`src/rtl/mem_arbiter.sv`:
```
// Two-requester (instruction/data) round-robin arbiter onto a single
// valid/ready memory port with one outstanding transaction and a response timeout.
module mem_arbiter #(
  parameter int unsigned XLEN           = 32,
  parameter int unsigned TIMEOUT_CYCLES = 255
) (
  input  logic              i_Clock,
  input  logic              i_Reset,

  input  logic              i_Instr_Req,
  input  logic [XLEN-1:0]   i_Instr_Addr,
  output logic [XLEN-1:0]   o_Instr_Data,
  output logic              o_Instr_Valid,
  output logic              o_Instr_Error,

  input  logic              i_Data_Req,
  input  logic              i_Data_We,
  input  logic [XLEN-1:0]   i_Data_Addr,
  input  logic [XLEN-1:0]   i_Data_Wdata,
  input  logic [XLEN/8-1:0] i_Data_Wstrb,
  output logic [XLEN-1:0]   o_Data_Rdata,
  output logic              o_Data_Valid,
  output logic              o_Data_Error,

  output logic              o_Mem_Req_Valid,
  input  logic              i_Mem_Req_Ready,
  output logic              o_Mem_We,
  output logic [XLEN-1:0]   o_Mem_Addr,
  output logic [XLEN-1:0]   o_Mem_Wdata,
  output logic [XLEN/8-1:0] o_Mem_Wstrb,
  input  logic              i_Mem_Resp_Valid,
  input  logic [XLEN-1:0]   i_Mem_Resp_Data,
  input  logic              i_Mem_Resp_Error,

  output logic              o_Busy
);

  localparam int unsigned CW = (TIMEOUT_CYCLES > 1) ? $clog2(TIMEOUT_CYCLES + 1) : 1;

  typedef enum logic [1:0] {
    S_IDLE,
    S_ISSUE,
    S_WAIT
  } state_t;

  state_t            r_State;
  state_t            w_State_Next;
  logic [CW-1:0]     r_Count;
  logic [CW-1:0]     w_Count_Next;
  logic [CW-1:0]     w_Count_Inc;

  // r_Gnt_Data doubles as the round-robin "last granted" flag (0 = instruction).
  logic              r_Gnt_Data;
  logic              r_We;
  logic [XLEN-1:0]   r_Addr;
  logic [XLEN-1:0]   r_Wdata;
  logic [XLEN/8-1:0] r_Wstrb;

  logic              w_Instr_Elig;
  logic              w_Data_Elig;
  logic              w_Grant;
  logic              w_Grant_Data;
  logic              w_Done;
  logic              w_Timeout;

  // A requester whose completion pulse is visible this cycle is still holding
  // its request; masking it stops an accidental second issue.
  assign w_Instr_Elig = i_Instr_Req & ~o_Instr_Valid;
  assign w_Data_Elig  = i_Data_Req  & ~o_Data_Valid;
  assign w_Count_Inc  = r_Count + CW'(1);

  always_comb begin
    w_State_Next = r_State;
    w_Count_Next = r_Count;
    w_Grant      = 1'b0;
    w_Grant_Data = 1'b0;
    w_Done       = 1'b0;
    w_Timeout    = 1'b0;
    unique case (r_State)
      S_IDLE: begin
        if (w_Instr_Elig || w_Data_Elig) begin
          w_Grant      = 1'b1;
          w_Grant_Data = w_Data_Elig & (~w_Instr_Elig | ~r_Gnt_Data);
          w_State_Next = S_ISSUE;
        end
      end
      S_ISSUE: begin
        if (i_Mem_Req_Ready) begin
          w_Count_Next = '0;
          w_State_Next = S_WAIT;
        end
      end
      S_WAIT: begin
        if (i_Mem_Resp_Valid) begin
          w_Done       = 1'b1;
          w_State_Next = S_IDLE;
        end else if (w_Count_Inc == CW'(TIMEOUT_CYCLES)) begin
          w_Done       = 1'b1;
          w_Timeout    = 1'b1;
          w_State_Next = S_IDLE;
        end else begin
          w_Count_Next = w_Count_Inc;
        end
      end
      default: begin
        w_State_Next = S_IDLE;
      end
    endcase
  end

  always_ff @(posedge i_Clock or posedge i_Reset) begin
    if (i_Reset) begin
      r_State <= S_IDLE;
      r_Count <= '0;
    end else begin
      r_State <= w_State_Next;
      r_Count <= w_Count_Next;
    end
  end

  always_ff @(posedge i_Clock or posedge i_Reset) begin
    if (i_Reset) begin
      r_Gnt_Data <= 1'b0;
      r_We       <= 1'b0;
      r_Addr     <= '0;
      r_Wdata    <= '0;
      r_Wstrb    <= '0;
    end else if (w_Grant) begin
      r_Gnt_Data <= w_Grant_Data;
      r_We       <= w_Grant_Data & i_Data_We;
      r_Addr     <= w_Grant_Data ? i_Data_Addr  : i_Instr_Addr;
      r_Wdata    <= w_Grant_Data ? i_Data_Wdata : '0;
      r_Wstrb    <= w_Grant_Data ? i_Data_Wstrb : '0;
    end
  end

  always_ff @(posedge i_Clock or posedge i_Reset) begin
    if (i_Reset) begin
      o_Instr_Valid <= 1'b0;
      o_Instr_Data  <= '0;
      o_Instr_Error <= 1'b0;
      o_Data_Valid  <= 1'b0;
      o_Data_Rdata  <= '0;
      o_Data_Error  <= 1'b0;
    end else begin
      o_Instr_Valid <= 1'b0;
      o_Data_Valid  <= 1'b0;
      if (w_Done) begin
        if (r_Gnt_Data) begin
          o_Data_Valid <= 1'b1;
          o_Data_Rdata <= w_Timeout ? '0 : i_Mem_Resp_Data;
          o_Data_Error <= w_Timeout | i_Mem_Resp_Error;
        end else begin
          o_Instr_Valid <= 1'b1;
          o_Instr_Data  <= w_Timeout ? '0 : i_Mem_Resp_Data;
          o_Instr_Error <= w_Timeout | i_Mem_Resp_Error;
        end
      end
    end
  end

  assign o_Mem_Req_Valid = (r_State == S_ISSUE);
  assign o_Mem_We        = r_We;
  assign o_Mem_Addr      = r_Addr;
  assign o_Mem_Wdata     = r_Wdata;
  assign o_Mem_Wstrb     = r_Wstrb;
  assign o_Busy          = (r_State != S_IDLE);

endmodule
```
`config.mk`:
```
export PLATFORM = asap7
export DESIGN_NAME = mem_arbiter
export DESIGN_NICKNAME = d
export VERILOG_FILES = /design/src/rtl/mem_arbiter.sv
export SDC_FILE = /design/constraint.sdc
export NUM_CORES = 1
export LEC_CHECK = 0
export ABC_CLOCK_PERIOD_IN_PS = 628
export BUFFER_PORTS_ARGS = -buffer_cell BUFx4_ASAP7_75t_R
export CAP_MARGIN = 25
export CORE_ASPECT_RATIO = 0.8
export CORE_UTILIZATION = 54
export CORNER = BC
export CTS_CLUSTER_DIAMETER = 10
export CTS_CLUSTER_SIZE = 16
export DETAILED_ROUTE_END_ITERATION = 8
export PLACE_DENSITY = 0.86
export SYNTH_ARGS = -nofsm -noshare
export SYNTH_HDL_FRONTEND = slang
export SYNTH_SLANG_ARGS = --single-unit
```
`constraint.sdc`:
```
# times in ps, capacitances in fF
create_clock -name i_Clock -period 628 [get_ports i_Clock]
set_clock_uncertainty 20 [all_clocks]
set_input_delay 125.6 -clock i_Clock [delete_from_list [all_inputs] [get_ports i_Clock]]
set_output_delay 125.6 -clock i_Clock [all_outputs]
set_load 2 [all_outputs]
```
* Word level (Yosys, flattened, before mapping)
Cells that the tools add are included.
Storage, ports and cells: bits of input ports 140, output and inout port bits 139, logic and storage cells 66, flip-flop bits (word level) 148
Operators by class: $add $sub $neg 1, equality and inequality tests 8, reduce and logical (&&, ||, !) cells 8, bitwise gates (word level) 10, mux-type cells 26
Operators by type and width (number):
- $mux W32 | 3
- $mux W8 | 3
- $pmux W8 S2 | 1
- $mux W1 | 13
- $add A8 B1 Y8 const B | 1
- $eq A8 B8 Y1 const B | 1
- $mux W2 | 4
- $ne A2 B2 Y1 const B | 3
- $pmux W2 S3 | 1
- $and A1 B1 Y1 | 4
- $mux W4 | 1
- $not A1 Y1 | 4
- $reduce_and A2 Y1 | 2
- $reduce_and A4 Y1 | 1
- $reduce_bool A2 Y1 | 2
- $ne A3 B3 Y1 const B | 1
- $reduce_and A3 Y1 | 1
- $eq A2 B1 Y1 const B | 1
- $eq A2 B2 Y1 const B | 1
- $logic_not A2 Y1 | 1
- $ne A2 B1 Y1 const B | 1
- $or A1 B1 Y1 | 2
- $logic_or A1 B1 Y1 | 1

* Longest topological paths before layout
Gate-level depths: netlist (run 1).
word-level depth 8, depth in mapped cells 7, gate-level depth less buffers 4

* Least setup slack after synthesis (run 1)
No wires, ideal clock.
path kind input to register, from input i_Instr_Req, to register r_Addr[10] (netlist: o_Mem_Addr[10]), path buffers 2, arrival 233.5 ps, required time 593.3 ps, library setup time 14.7 ps, stages 6, path slack 359.8 ps, path through NAND2x1 AO21x1 BUFx3 BUFx3 NAND2x1 OA21x2
Between the ends: cells in the longest elaborated chain, start to end 7, elaborated cells between the ends (all ways) 10, those cells by class 5 x mux; 4 x bitwise; 1 x reduce/logical
RTL lines:
- start: declaration | line 10 | input logic i_Instr_Req,
- $and A1 B1 Y1 (*) | line 68 | assign w_Instr_Elig = i_Instr_Req & ~o_Instr_Valid;
- $not A1 Y1 | line 83 | w_Grant_Data = w_Data_Elig & (~w_Instr_Elig | ~r_Gnt_Data);
- $or A1 B1 Y1 | line 83
- $and A1 B1 Y1 | line 83
- $mux W1 | line 81 | if (w_Instr_Elig || w_Data_Elig) begin
- $mux W1 | line 79 | unique case (r_State)
- $mux W32 | line 131 | r_Addr <= w_Grant_Data ? i_Data_Addr : i_Instr_Addr;
- end signal: assignment | line 131
- end: declaration | line 55 | logic [XLEN-1:0] r_Addr;
Mark *: on every way between the ends. The rest lies on a longest branch, timed or not. A chain may end at the register's enable or synchronous reset.

* Final worst setup path (run 1)
from register r_Gnt_Data, to register o_Data_Rdata[19]
Between the ends: cells in the longest elaborated chain, start to end 1
RTL lines:
- start: declaration | line 53 | logic r_Gnt_Data;
- start signal: assignment | line 129 | r_Gnt_Data <= w_Grant_Data;
- $reduce_and A2 Y1 (no source line)
- end signal: assignment | line 151 | o_Data_Rdata <= w_Timeout ? '0 : i_Mem_Resp_Data;
- end: declaration | line 21 | output logic [XLEN-1:0] o_Data_Rdata,
Every way passes these cells.

==> results.md, run 1 <==
* Count of standard-cell rows at 44
* Width of the die at 17.15 µm
* Clock root buffer: BUFx4_ASAP7_75t_R
* Register area share after synthesis at 0.5661
* Initial Utilization at 0.5537
* Max Slew Vio Count at 0
* Crit path time final at 402.7 ps
* Total wirelength of the detailed-routed design at 2548 µm
* Pin count of the biggest net entering global routing at 74
* Required time of the worst setup path at 663 ps
* Maximum level of the CTS H-tree at 4
* Port Buffers at 278
* Post-CTS sizing at 0
* Clk sinks at 148
* Worst skew pair latency at 62 ps
* Antenna fix cells at 0
* FMAX at 2483 MHz
* Drt pass-1 iters at 4
* Post-CTS setup buffers at 0
* Outcome: finished clean
* Overall global routing resource usage at 0.1284
* Relative slew slack at 0.3563
* #FFs+latches synth at 148
* Prevailing post-synth register cell: DFFASRHQNx1_ASAP7_75t_R
* Yosys warnings at 1
* Per-cell via count in the routed design at 7.180
* Worst setup path class: flop to flop
* Async set or reset register ratio after synthesis at 1.000
* Pre-CTS worst setup slack at 241.7 ps
* Data arrival time of the worst path at 438 ps
* Post-Synthesis Mean Instance Area at 0.1529 µm²
* Fill cell count at 870
* Layout cell share with drive strength beyond 1 at 0.3738
* Count leader, synth: INVx1_ASAP7_75t_R
* CTS Buffer Depth at 2
* GRT overflow at 0
* Wire length of the first global-routing pass at 3943 µm
* Unique cell type count in the Yosys netlist at 30
* Total clock buffers created by CTS at 17
* Setup repair after global routing missed its margin: no
* Average routed wire per standard cell at 2.231 µm
* Die height at 14.12 µm
* Power consumption at 1.953 mW
* Sum Neg Setup Slack at 0 ps
* Number of maximum-capacitance violations at 0
* LEAKAGE at 63.71 nW
* Remaining routing DRC violations at 0
* Sum of M3 wire segment lengths after detailed routing at 1080 µm
* Critical path peak fanout at 36
* Power density relative to cell area at 14080 mW/mm²
* Yosys top cell by area: DFFASRHQNx1_ASAP7_75t_R
* Hold-fix buffer count after cts at 0
* M4 wire len at 484 µm
* Total via count in the routed design at 8200
* Final count of negative-setup-slack endpoints at 0
* Clk pin slew, worst setup/hold paths at 12 ps
* Nature of the critical path startpoint: flop
* Post-DRT Antenna Nets at 0
* Area of the core at 179.0 µm²
* Period utilisation layout at 0.6413
* Class of the tightest hold or removal check: flop to flop
* Synthesized cell area at 99.10 µm²
* Area growth from synthesis to layout at 39.99%
* Post-synthesis instance total at 648
* Setup ws final at 225.3 ps
* Detailed-routing wirelength on M2 at 843 µm
* Initial DRC Count at 284
* Worst-margin pin slew at 206.0 ps
* Top post-synthesis cells by area: DFFASRHQNx1_ASAP7_75t_R, AO32x1_ASAP7_75t_R, INVx1_ASAP7_75t_R, AO22x1_ASAP7_75t_R, OA211x2_ASAP7_75t_R
* Maximum resistive drop on vdd at 4486 µV
* Io pins at 279
* TritonCTS clock tree: built
* Final worst hold slack at 20.04 ps
* Vias in the first global route at 7336
* Area of the die at 242.0 µm²
* Crit. End Element: flop
* Hpwl dp at 1815 µm
* Top-area cell type share of the netlist area at 0.5661
* Final nets at 1181
* Routability congestion estimate at 0.5460
* Most common library cells after synthesis: INVx1_ASAP7_75t_R, DFFASRHQNx1_ASAP7_75t_R, AO32x1_ASAP7_75t_R
* Hold Fails Final Rpt at 0
[worst max-delay path, stage by stage, from the launching register on]
cell,delay [ps]
DFFASRHQNx1_ASAP7_75t_R,108
INVx1_ASAP7_75t_R,27
AND3x1_ASAP7_75t_R,83
OAI21x1_ASAP7_75t_R,95
AO32x1_ASAP7_75t_R,47
[metal layers]
| layer | vias up | part of all wire | global-route usage |
|---|---|---|---|
| M1 | 2853 | - | - |
| M2 | 4334 | 0.33 | 0.2976 |
| M3 | 859 | 0.42 | 0.2209 |
| M4 | 154 | 0.19 | 0.07944 |
| M5 | 0 | 0.055 | 0.04282 |
| M6 | 0 | 0 | 0 |
| M7 | - | 0 | 0 |
[metrics by stage]
step	util	instances	cell area, µm²
3_3_place_gp	0.7399	1109	132.4
5_1_grt	0.7751	1142	138.7
2_1_floorplan	-	795	105.5
6_report	0.7751	1142	138.7
4_1_cts	0.7751	1142	138.7
3_5_place_dp	0.7417	1110	132.8
[where the power goes]
part	switching [mW]	leakage [nW]	internal, mW
clock	0.161	4.66	0.185
combinational	0.428	42.3	0.498
sequential	0.0979	16.7	0.584
[path summary, 6_finish.rpt]
| check | start | end | slack [ps] | cells after the start |
|---|---|---|---|---|
| max in group asynchronous | i_Reset | o_Mem_Addr[5]$_DFFE_PP0P_ | 375 | 4 |
| setup / recovery | r_Gnt_Data$_DFFE_PP0P_ | o_Data_Rdata[19]$_DFFE_PP0P_ | 225 | 4 |
| min in group asynchronous | i_Reset | o_Mem_Wdata[31]$_DFFE_PP0P_ | 70 | 2 |
| setup reg to reg | r_Gnt_Data$_DFFE_PP0P_ | o_Data_Rdata[19]$_DFFE_PP0P_ | 225 | 4 |
| hold / removal | o_Data_Error$_DFFE_PP0P_ | o_Data_Error$_DFFE_PP0P_ | 20 | 1 |
| hold reg to reg | o_Data_Error$_DFFE_PP0P_ | o_Data_Error$_DFFE_PP0P_ | 20 | 1 |
[cell families after synthesis]
kind of cell | count (synthesis) | share of synthesized area
AOI/OAI and AO/OA | 222 | 0.2533
buffers and inverters | 207 | 0.1115
DFF | 148 | 0.5661
and+or+nand+nor | 68 | 0.06532
xor gates and xnor gates | 2 | 0.003237
other | 1 | 0.0004414
[state kept, by name (all words and copies together), names as in the netlist]
name / count
o_Mem_Wdata: 32
o_Mem_Addr: 32
o_Instr_Error: 1
o_Data_Valid: 1
o_Mem_Wstrb: 4
o_Data_Error: 1
o_Instr_Data: 32
o_Mem_We: 1
o_Data_Rdata: 32
r_Count: 8
o_Instr_Valid: 1
r_Gnt_Data: 1
r_State: 2
[cells in the final DEF (no fill, tap or decap), types with 3 or more instances in the layout]
master and instances:
DFFASRHQNx1_ASAP7_75t_R 148, AO32x1_ASAP7_75t_R 64, BUFx4_ASAP7_75t_R 279, AO21x1_ASAP7_75t_R 34
OA211x2_ASAP7_75t_R 33, INVx1_ASAP7_75t_R 151, AND3x1_ASAP7_75t_R 7, AO22x1_ASAP7_75t_R 37
CKINVDCx6p67_ASAP7_75t_R 3, OR4x1_ASAP7_75t_R 3, OR3x1_ASAP7_75t_R 8, BUFx10_ASAP7_75t_R 16
AOI21x1_ASAP7_75t_R 3, INVx5_ASAP7_75t_R 5, OAI21x1_ASAP7_75t_R 10, TIEHIx1_ASAP7_75t_R 148
OR5x1_ASAP7_75t_R 5, OA21x2_ASAP7_75t_R 36, INVx3_ASAP7_75t_R 3, NAND2x1_ASAP7_75t_R 36
[cell type report]
cell class,count,area (µm²),area share
Sequential cell,148,56.10,0.4044
Tie cell,148,6.474,0.04666
Inverter,152,6.678,0.04813
Tap cell,88,2.566,0.01850
Clock inverter,13,2.202,0.01587
Multi-Input combinational cell,292,31.92,0.2301
Clock buffer,19,3.776,0.02722
Timing Repair Buffer,282,29.01,0.2091
Power figures use the tool's default switching activity.
==> run 2: changes to the inputs <==
==> config.mk (replaced) <==
export PLATFORM = asap7
export DESIGN_NAME = mem_arbiter
export DESIGN_NICKNAME = d
export VERILOG_FILES = /design/src/rtl/mem_arbiter.sv
export SDC_FILE = /design/constraint.sdc
export NUM_CORES = 1
export LEC_CHECK = 0
export ABC_CLOCK_PERIOD_IN_PS = 340
export BUFFER_PORTS_ARGS = -buffer_cell BUFx4_ASAP7_75t_R
export CAP_MARGIN = 25
export CORE_ASPECT_RATIO = 0.8
export CORE_UTILIZATION = 46
export CORNER = BC
export CTS_CLUSTER_DIAMETER = 10
export CTS_CLUSTER_SIZE = 16
export DETAILED_ROUTE_END_ITERATION = 8
export PLACE_DENSITY = 0.78
export SYNTH_ARGS = -nofsm -noshare
export SYNTH_HDL_FRONTEND = slang
export SYNTH_SLANG_ARGS = --single-unit
==> constraint.sdc (replaced) <==
# times in ps, capacitances in fF
create_clock -name i_Clock -period 340 [get_ports i_Clock]
set_clock_uncertainty 20 [all_clocks]
set_input_delay 68 -clock i_Clock [delete_from_list [all_inputs] [get_ports i_Clock]]
set_output_delay 68 -clock i_Clock [all_outputs]
set_load 2 [all_outputs]
==> results.md, run 2 (synthesized netlist as in run 1, its figures left out) <==
* Outcome: finished clean
* Clk sinks at 148
* Destination of the critical timing path: o_Mem_Req_Valid
* Total wirelength of the detailed-routed design at 2632 µm
* Power density relative to cell area at 25330 mW/mm²
* Area growth from synthesis to layout at 43.90%
* Maximum level of the CTS H-tree at 4
* Final nets at 1229
* Pre-CTS worst setup slack at 75.86 ps
* Cell-internal power at 2.342 mW
* Placed cell areas at 133.6 µm²
* Post-Place Cells at 1126
* Die height at 15.13 µm
* Share of power burned in the clock network at 0.175
* Drt pass-1 iters at 3
* GRT overflow at 0
* Clk pin slew, worst setup/hold paths at 14 ps
* Worst reg-to-reg setup slack at 64 ps
* Relative contribution of combinational cells to total power at 0.482
* Sum Neg Setup Slack at 0 ps
* Fill cell count at 1033
* Pin count of the biggest net entering global routing at 68
* Sequential Power Share at 0.343
* Clock root buffer: BUFx4_ASAP7_75t_R
* Max Slew Vio Count at 0
* Antenna fix cells at 0
* Total via count in the routed design at 8229
* Remaining routing DRC violations at 0
* Multi-input logic area at 31.92 µm²
* Critical register-to-register path endpoint: o_Mem_Wstrb[0]$_DFFE_PP0P_
* FMAX at 3419 MHz
* Port Buffers at 278
* Number of maximum-capacitance violations at 0
* LEAKAGE at 65.97 nW
* Critical path startpoint: r_State[0]$_DFFE_PP0P_
* Finished Cell Area at 142.6 µm²
* Total clock buffers created by CTS at 17
* Maximum resistive drop on vdd at 9952 µV
* Initial Utilization at 0.4673
* Hold Fails Final Rpt at 0
* Area of the die at 278.5 µm²
* Reg area at 56.10 µm²
* Layout cell share with drive strength beyond 1 at 0.4011
* Class of the tightest hold or removal check: primary input to flop
* Startpoint of the worst register-to-register path: r_State[1]$_DFFE_PP0P_
* Count of standard-cell rows at 48
* Crit path time final at 292.5 ps
* Final worst hold slack at 1.847 ps
* Vias in the first global route at 7275
* Power consumption at 3.612 mW
* Hpwl dp at 1863 µm
* TritonCTS clock tree: built
* Final cell count without fillers at 1198
* Nature of the critical path startpoint: flop
* Worst-margin pin slew at 162.5 ps
* Crit. End Element: primary output
* Relative slew slack at 0.4921
* Area of the core at 212.1 µm²
* Setup repair after global routing missed its margin: no
* Wire length of the first global-routing pass at 3942 µm
* Routability congestion estimate at 0.5590
* Leading cell types in the layout, fill and taps excluded: BUFx4_ASAP7_75t_R, INVx1_ASAP7_75t_R, DFFASRHQNx1_ASAP7_75t_R, TIEHIx1_ASAP7_75t_R, AO32x1_ASAP7_75t_R
* Worst skew pair latency at 68 ps
* Width of the die at 18.41 µm
* Post-CTS setup buffers at 0
* Most frequent standard cell in the layout excluding fill and tap cells: BUFx4_ASAP7_75t_R
* Startpoint of the most critical hold path: i_Mem_Resp_Data[3]
* Sw Pwr at 1.269 mW
* Average routed wire per standard cell at 2.197 µm
* Final count of negative-setup-slack endpoints at 0
* Required time of the worst setup path at 252 ps
* Overall global routing resource usage at 0.1111
* Share of the core filled with cells at 0.6725
* Per-cell via count in the routed design at 6.869
* Depth of the worst register-to-register path at 3
* Worst setup path class: flop to primary output
* CTS Buffer Depth at 2
* Initial DRC Count at 214
* Post-DRT Antenna Nets at 0
* Data arrival time of the worst path at 204 ps
* Setup ws final at 47.51 ps
* Period utilisation layout at 0.8603
* Io pins at 279
* Net switching fraction of the power at 0.3515
* Critical path peak fanout at 10
[run 2: changes by cell type in the layout (fill, tap and decap cells not counted)]
cell | previous run | this run
BUFx16f_ASAP7_75t_R | 1 | 0
BUFx2_ASAP7_75t_R | 0 | 41
BUFx3_ASAP7_75t_R | 2 | 8
BUFx6f_ASAP7_75t_R | 1 | 4
BUFx8_ASAP7_75t_R | 1 | 0
CKINVDCx5p33_ASAP7_75t_R | 1 | 3
CKINVDCx6p67_ASAP7_75t_R | 3 | 2
INVx5_ASAP7_75t_R | 5 | 4
[run 2: metal layers]
layer / global-route usage / wire length [µm] / vias to the layer above
M7: 0 / 0 / -
M6: 0 / 0 / 0
M5: 0.03755 / 132 / 0
M4: 0.07435 / 485 / 142
M3: 0.1806 / 1085 / 770
M2: 0.2644 / 929 / 4368
M1: - / - / 2949
[run 2: worst min-delay path by stage]
stage | depth (start not counted) | to | slack [ps]
floorplan | 1 | o_Data_Error$_DFFE_PP0P_ | 18
global placement | 1 | o_Instr_Error$_DFFE_PP0P_ | 22
detailed placement | 1 | o_Instr_Error$_DFFE_PP0P_ | 23
CTS | 2 | o_Mem_Wdata[2]$_DFFE_PP0P_ | 0.8
global route | 2 | o_Mem_Wdata[26]$_DFFE_PP0P_ | 0.02
finish | 2 | o_Instr_Data[3]$_DFFE_PP0P_ | 2
[run 2: area by class of cell]
| cell class | count | area share |
|---|---|---|
| Sequential cell | 148 | 0.3934 |
| Timing Repair Buffer | 330 | 0.2284 |
| Multi-Input combinational cell | 292 | 0.2238 |
| Inverter | 152 | 0.04683 |
| Tie cell | 148 | 0.04539 |
| Clock buffer | 19 | 0.02576 |
| Tap cell | 96 | 0.01963 |
| Clock inverter | 13 | 0.01677 |
[run 2: timing repair]
item | in CTS | in global routing
hold buffers | 0 | 40
resized for setup | 0 | 0
hold endpoints to repair | 0 | 51
[run 2: critical path, cell delays in order (launching register included)]
cell and delay [ps]:
DFFASRHQNx1_ASAP7_75t_R 64, INVx1_ASAP7_75t_R 37, AND2x2_ASAP7_75t_R 22, BUFx4_ASAP7_75t_R 18
[run 2: power groups by stage]
stage / combinational, mW / clock (mW) / sequential, mW
6_report: 1.74 / 0.632 / 1.24
3_5_place_dp: 1.73 / 0 / 1.25
5_1_grt: 1.81 / 0.656 / 1.26
2_1_floorplan: 1.09 / 0 / 1.22
4_1_cts: 1.73 / 0.636 / 1.24
3_3_place_gp: 1.72 / 0 / 1.25
==> run 3: changes to the inputs <==
==> config.mk (replaced) <==
export PLATFORM = asap7
export DESIGN_NAME = mem_arbiter
export DESIGN_NICKNAME = d
export VERILOG_FILES = /design/src/rtl/mem_arbiter.sv
export SDC_FILE = /design/constraint.sdc
export NUM_CORES = 1
export LEC_CHECK = 0
export ABC_CLOCK_PERIOD_IN_PS = 360
export BUFFER_PORTS_ARGS = -buffer_cell BUFx4_ASAP7_75t_R
export CAP_MARGIN = 25
export CORE_ASPECT_RATIO = 0.8
export CORE_MARGIN = 2
export CORE_UTILIZATION = 54
export CORNER = BC
export CTS_CLUSTER_DIAMETER = 10
export CTS_CLUSTER_SIZE = 16
export DETAILED_ROUTE_END_ITERATION = 8
export PLACE_DENSITY = 0.86
export REMOVE_ABC_BUFFERS = 1
export SYNTH_ARGS = -nofsm -noshare
export SYNTH_HDL_FRONTEND = slang
export SYNTH_SLANG_ARGS = --single-unit
==> constraint.sdc (replaced) <==
# times in ps, capacitances in fF
create_clock -name i_Clock -period 360 [get_ports i_Clock]
set_clock_uncertainty 20 [all_clocks]
set_input_delay 72 -clock i_Clock [delete_from_list [all_inputs] [get_ports i_Clock]]
set_output_delay 72 -clock i_Clock [all_outputs]
set_load 2 [all_outputs]
==> results.md, run 3 (synthesized netlist as in run 1, its figures left out) <==
* Final nets at 1189
* Post-CTS sizing at 0
* Sum of M3 wire segment lengths after detailed routing at 1252 µm
* LEAKAGE at 64.33 nW
* FMAX at 3347 MHz
* Final count of negative-setup-slack endpoints at 0
* Net switching fraction of the power at 0.3552
* Maximum level of the CTS H-tree at 4
* Drt pass-1 iters at 3
* Period utilisation layout at 0.8300
* Class of the tightest hold or removal check: primary input to flop
* Fill cell count at 883
* Required time of the worst setup path at 268 ps
* Per-cell via count in the routed design at 6.909
* Width of the die at 19.15 µm
* Antenna fix cells at 0
* Area growth from synthesis to layout at 41.21%
* Average routed wire per standard cell at 2.422 µm
* Sequential Power Share at 0.344
* Data arrival time of the worst path at 207 ps
* Share of power burned in the clock network at 0.177
* Sum Neg Setup Slack at 0 ps
* Post-CTS setup buffers at 0
* Crit path time final at 298.8 ps
* Most used routing layer in global routing: M2
* Crit path buf inv count at 2
* Layout cell share with drive strength beyond 1 at 0.3785
* Nature of the critical path startpoint: flop
* Vias in the first global route at 7226
* TritonCTS clock tree: built
* Total via count in the routed design at 7945
* Wire length of the first global-routing pass at 4182 µm
* Slowest library cell on the worst path: DFFASRHQNx1_ASAP7_75t_R
* GRT overflow at 0
* Area of the core at 179.0 µm²
* Total clock buffers created by CTS at 17
* M4 wire len at 440 µm
* Hold-fix buffer count after cts at 0
* Overall global routing resource usage at 0.1074
* Relative contribution of combinational cells to total power at 0.479
* Area of the die at 308.5 µm²
* Detailed-routing wirelength on M2 at 858 µm
* Clk sinks at 148
* Largest stage delay on the critical path at 62 ps
* Power density relative to cell area at 24380 mW/mm²
* Initial Utilization at 0.5537
* Clock root buffer: BUFx4_ASAP7_75t_R
* Crit. End Element: primary output
* Remaining routing DRC violations at 0
* Leading cell types in the layout, fill and taps excluded: BUFx4_ASAP7_75t_R, INVx1_ASAP7_75t_R, DFFASRHQNx1_ASAP7_75t_R, TIEHIx1_ASAP7_75t_R, AO32x1_ASAP7_75t_R
* Routability congestion estimate at 0.5719
* Series of cell instances along the critical path: INVx1 > AND2x2 > BUFx4
* Port Buffers at 278
* Max Slew Vio Count at 0
* Cell-internal power at 2.199 mW
* Die height at 16.12 µm
* Setup ws final at 61.21 ps
* Outcome: finished clean
* Hpwl dp at 2101 µm
* M4 track demand over resource at 0.06514
* Clk pin slew, worst setup/hold paths at 14 ps
* Worst skew pair latency at 64 ps
* Gate family responsible for the most delay along the worst path: flip-flops
* Relative slew slack at 0.4916
* Hold Fails Final Rpt at 0
* Critical path peak fanout at 10
* Worst-margin pin slew at 162.7 ps
* Most frequent standard cell in the layout excluding fill and tap cells: BUFx4_ASAP7_75t_R
* Initial DRC Count at 242
* Number of maximum-capacitance violations at 0
* M3 usage at 0.1977
* CTS Buffer Depth at 2
* Sw Pwr at 1.212 mW
* Pre-CTS worst setup slack at 86.72 ps
* Total wirelength of the detailed-routed design at 2785 µm
* Maximum resistive drop on vdd at 7996 µV
* Worst setup path class: flop to primary output
* Fraction of M2 tracks used by global routing at 0.2171
* Count of standard-cell rows at 44
* Post-DRT Antenna Nets at 0
* Io pins at 279
* Pin count of the biggest net entering global routing at 67
* Setup repair after global routing missed its margin: no
-- run 3: cell types whose count changed in the layout (fill, tap and decap cells not counted) --
cell	previous run	this run
BUFx8_ASAP7_75t_R	0	1
BUFx12_ASAP7_75t_R	1	0
CKINVDCx8_ASAP7_75t_R	0	1
INVx3_ASAP7_75t_R	3	1
BUFx2_ASAP7_75t_R	41	0
INVx5_ASAP7_75t_R	4	6
CKINVDCx5p33_ASAP7_75t_R	3	4
INVx4_ASAP7_75t_R	2	1
-- run 3: power by group through the flow --
stage | logic (mW) | registers (mW) | clock network, mW
after floorplan | 0.953 | 1.19 | 0
after global placement | 1.63 | 1.18 | 0
after detailed placement | 1.64 | 1.19 | 0
after CTS | 1.65 | 1.18 | 0.606
after global routing | 1.71 | 1.19 | 0.629
final | 1.63 | 1.17 | 0.603
-- run 3: area by class of cell --
cell class                      count  area (µm²)  area share
Sequential cell                   148       56.10      0.4009
Multi-Input combinational cell    292       31.92      0.2281
Timing Repair Buffer              290       29.66      0.2119
Clock buffer                       18       3.543     0.02532
Clock inverter                     14       3.003     0.02146
Tap cell                           88       2.566     0.01834
Inverter                          152       6.678     0.04772
Tie cell                          148       6.474     0.04626
-- run 3: through the flow --
stage / hold slack, ps / std cells / power [mW] / utilization / area (µm²)
2_1_floorplan: 18.08 / 740 / 2.141 / - / 101.1
3_3_place_gp: 19.28 / 1118 / 2.808 / 0.7453 / 133.4
3_5_place_dp: 19.44 / 1118 / 2.829 / 0.7453 / 133.4
4_1_cts: 4.838 / 1150 / 3.427 / 0.7819 / 139.9
5_1_grt: 1.995 / 1150 / 3.526 / 0.7819 / 139.9
6_report: 5.459 / 1150 / 3.411 / 0.7819 / 139.9
-- run 3: layer usage --
layer	vias up	part of all wire
M4	185	0.16
M3	687	0.45
M6	0	0
M2	4204	0.31
M1	2869	-
M5	0	0.084
M7	-	0
-- run 3: path summary, 6_finish.rpt --
path | start | end | slack, ps | depth (start not counted)
setup reg to reg | r_State[1]$_DFFE_PP0P_ | o_Instr_Data[9]$_DFFE_PP0P_ | 85 | 4
hold / removal | i_Data_Wdata[5] | o_Mem_Wdata[5]$_DFFE_PP0P_ | 5 | 2
setup / recovery | r_State[0]$_DFFE_PP0P_ | o_Mem_Req_Valid | 61 | 3
min in group asynchronous | i_Reset | o_Mem_Wdata[16]$_DFFE_PP0P_ | 20 | 2
hold reg to reg | o_Instr_Error$_DFFE_PP0P_ | o_Instr_Error$_DFFE_PP0P_ | 20 | 1
max in group asynchronous | i_Reset | o_Mem_Wdata[4]$_DFFE_PP0P_ | 210 | 3
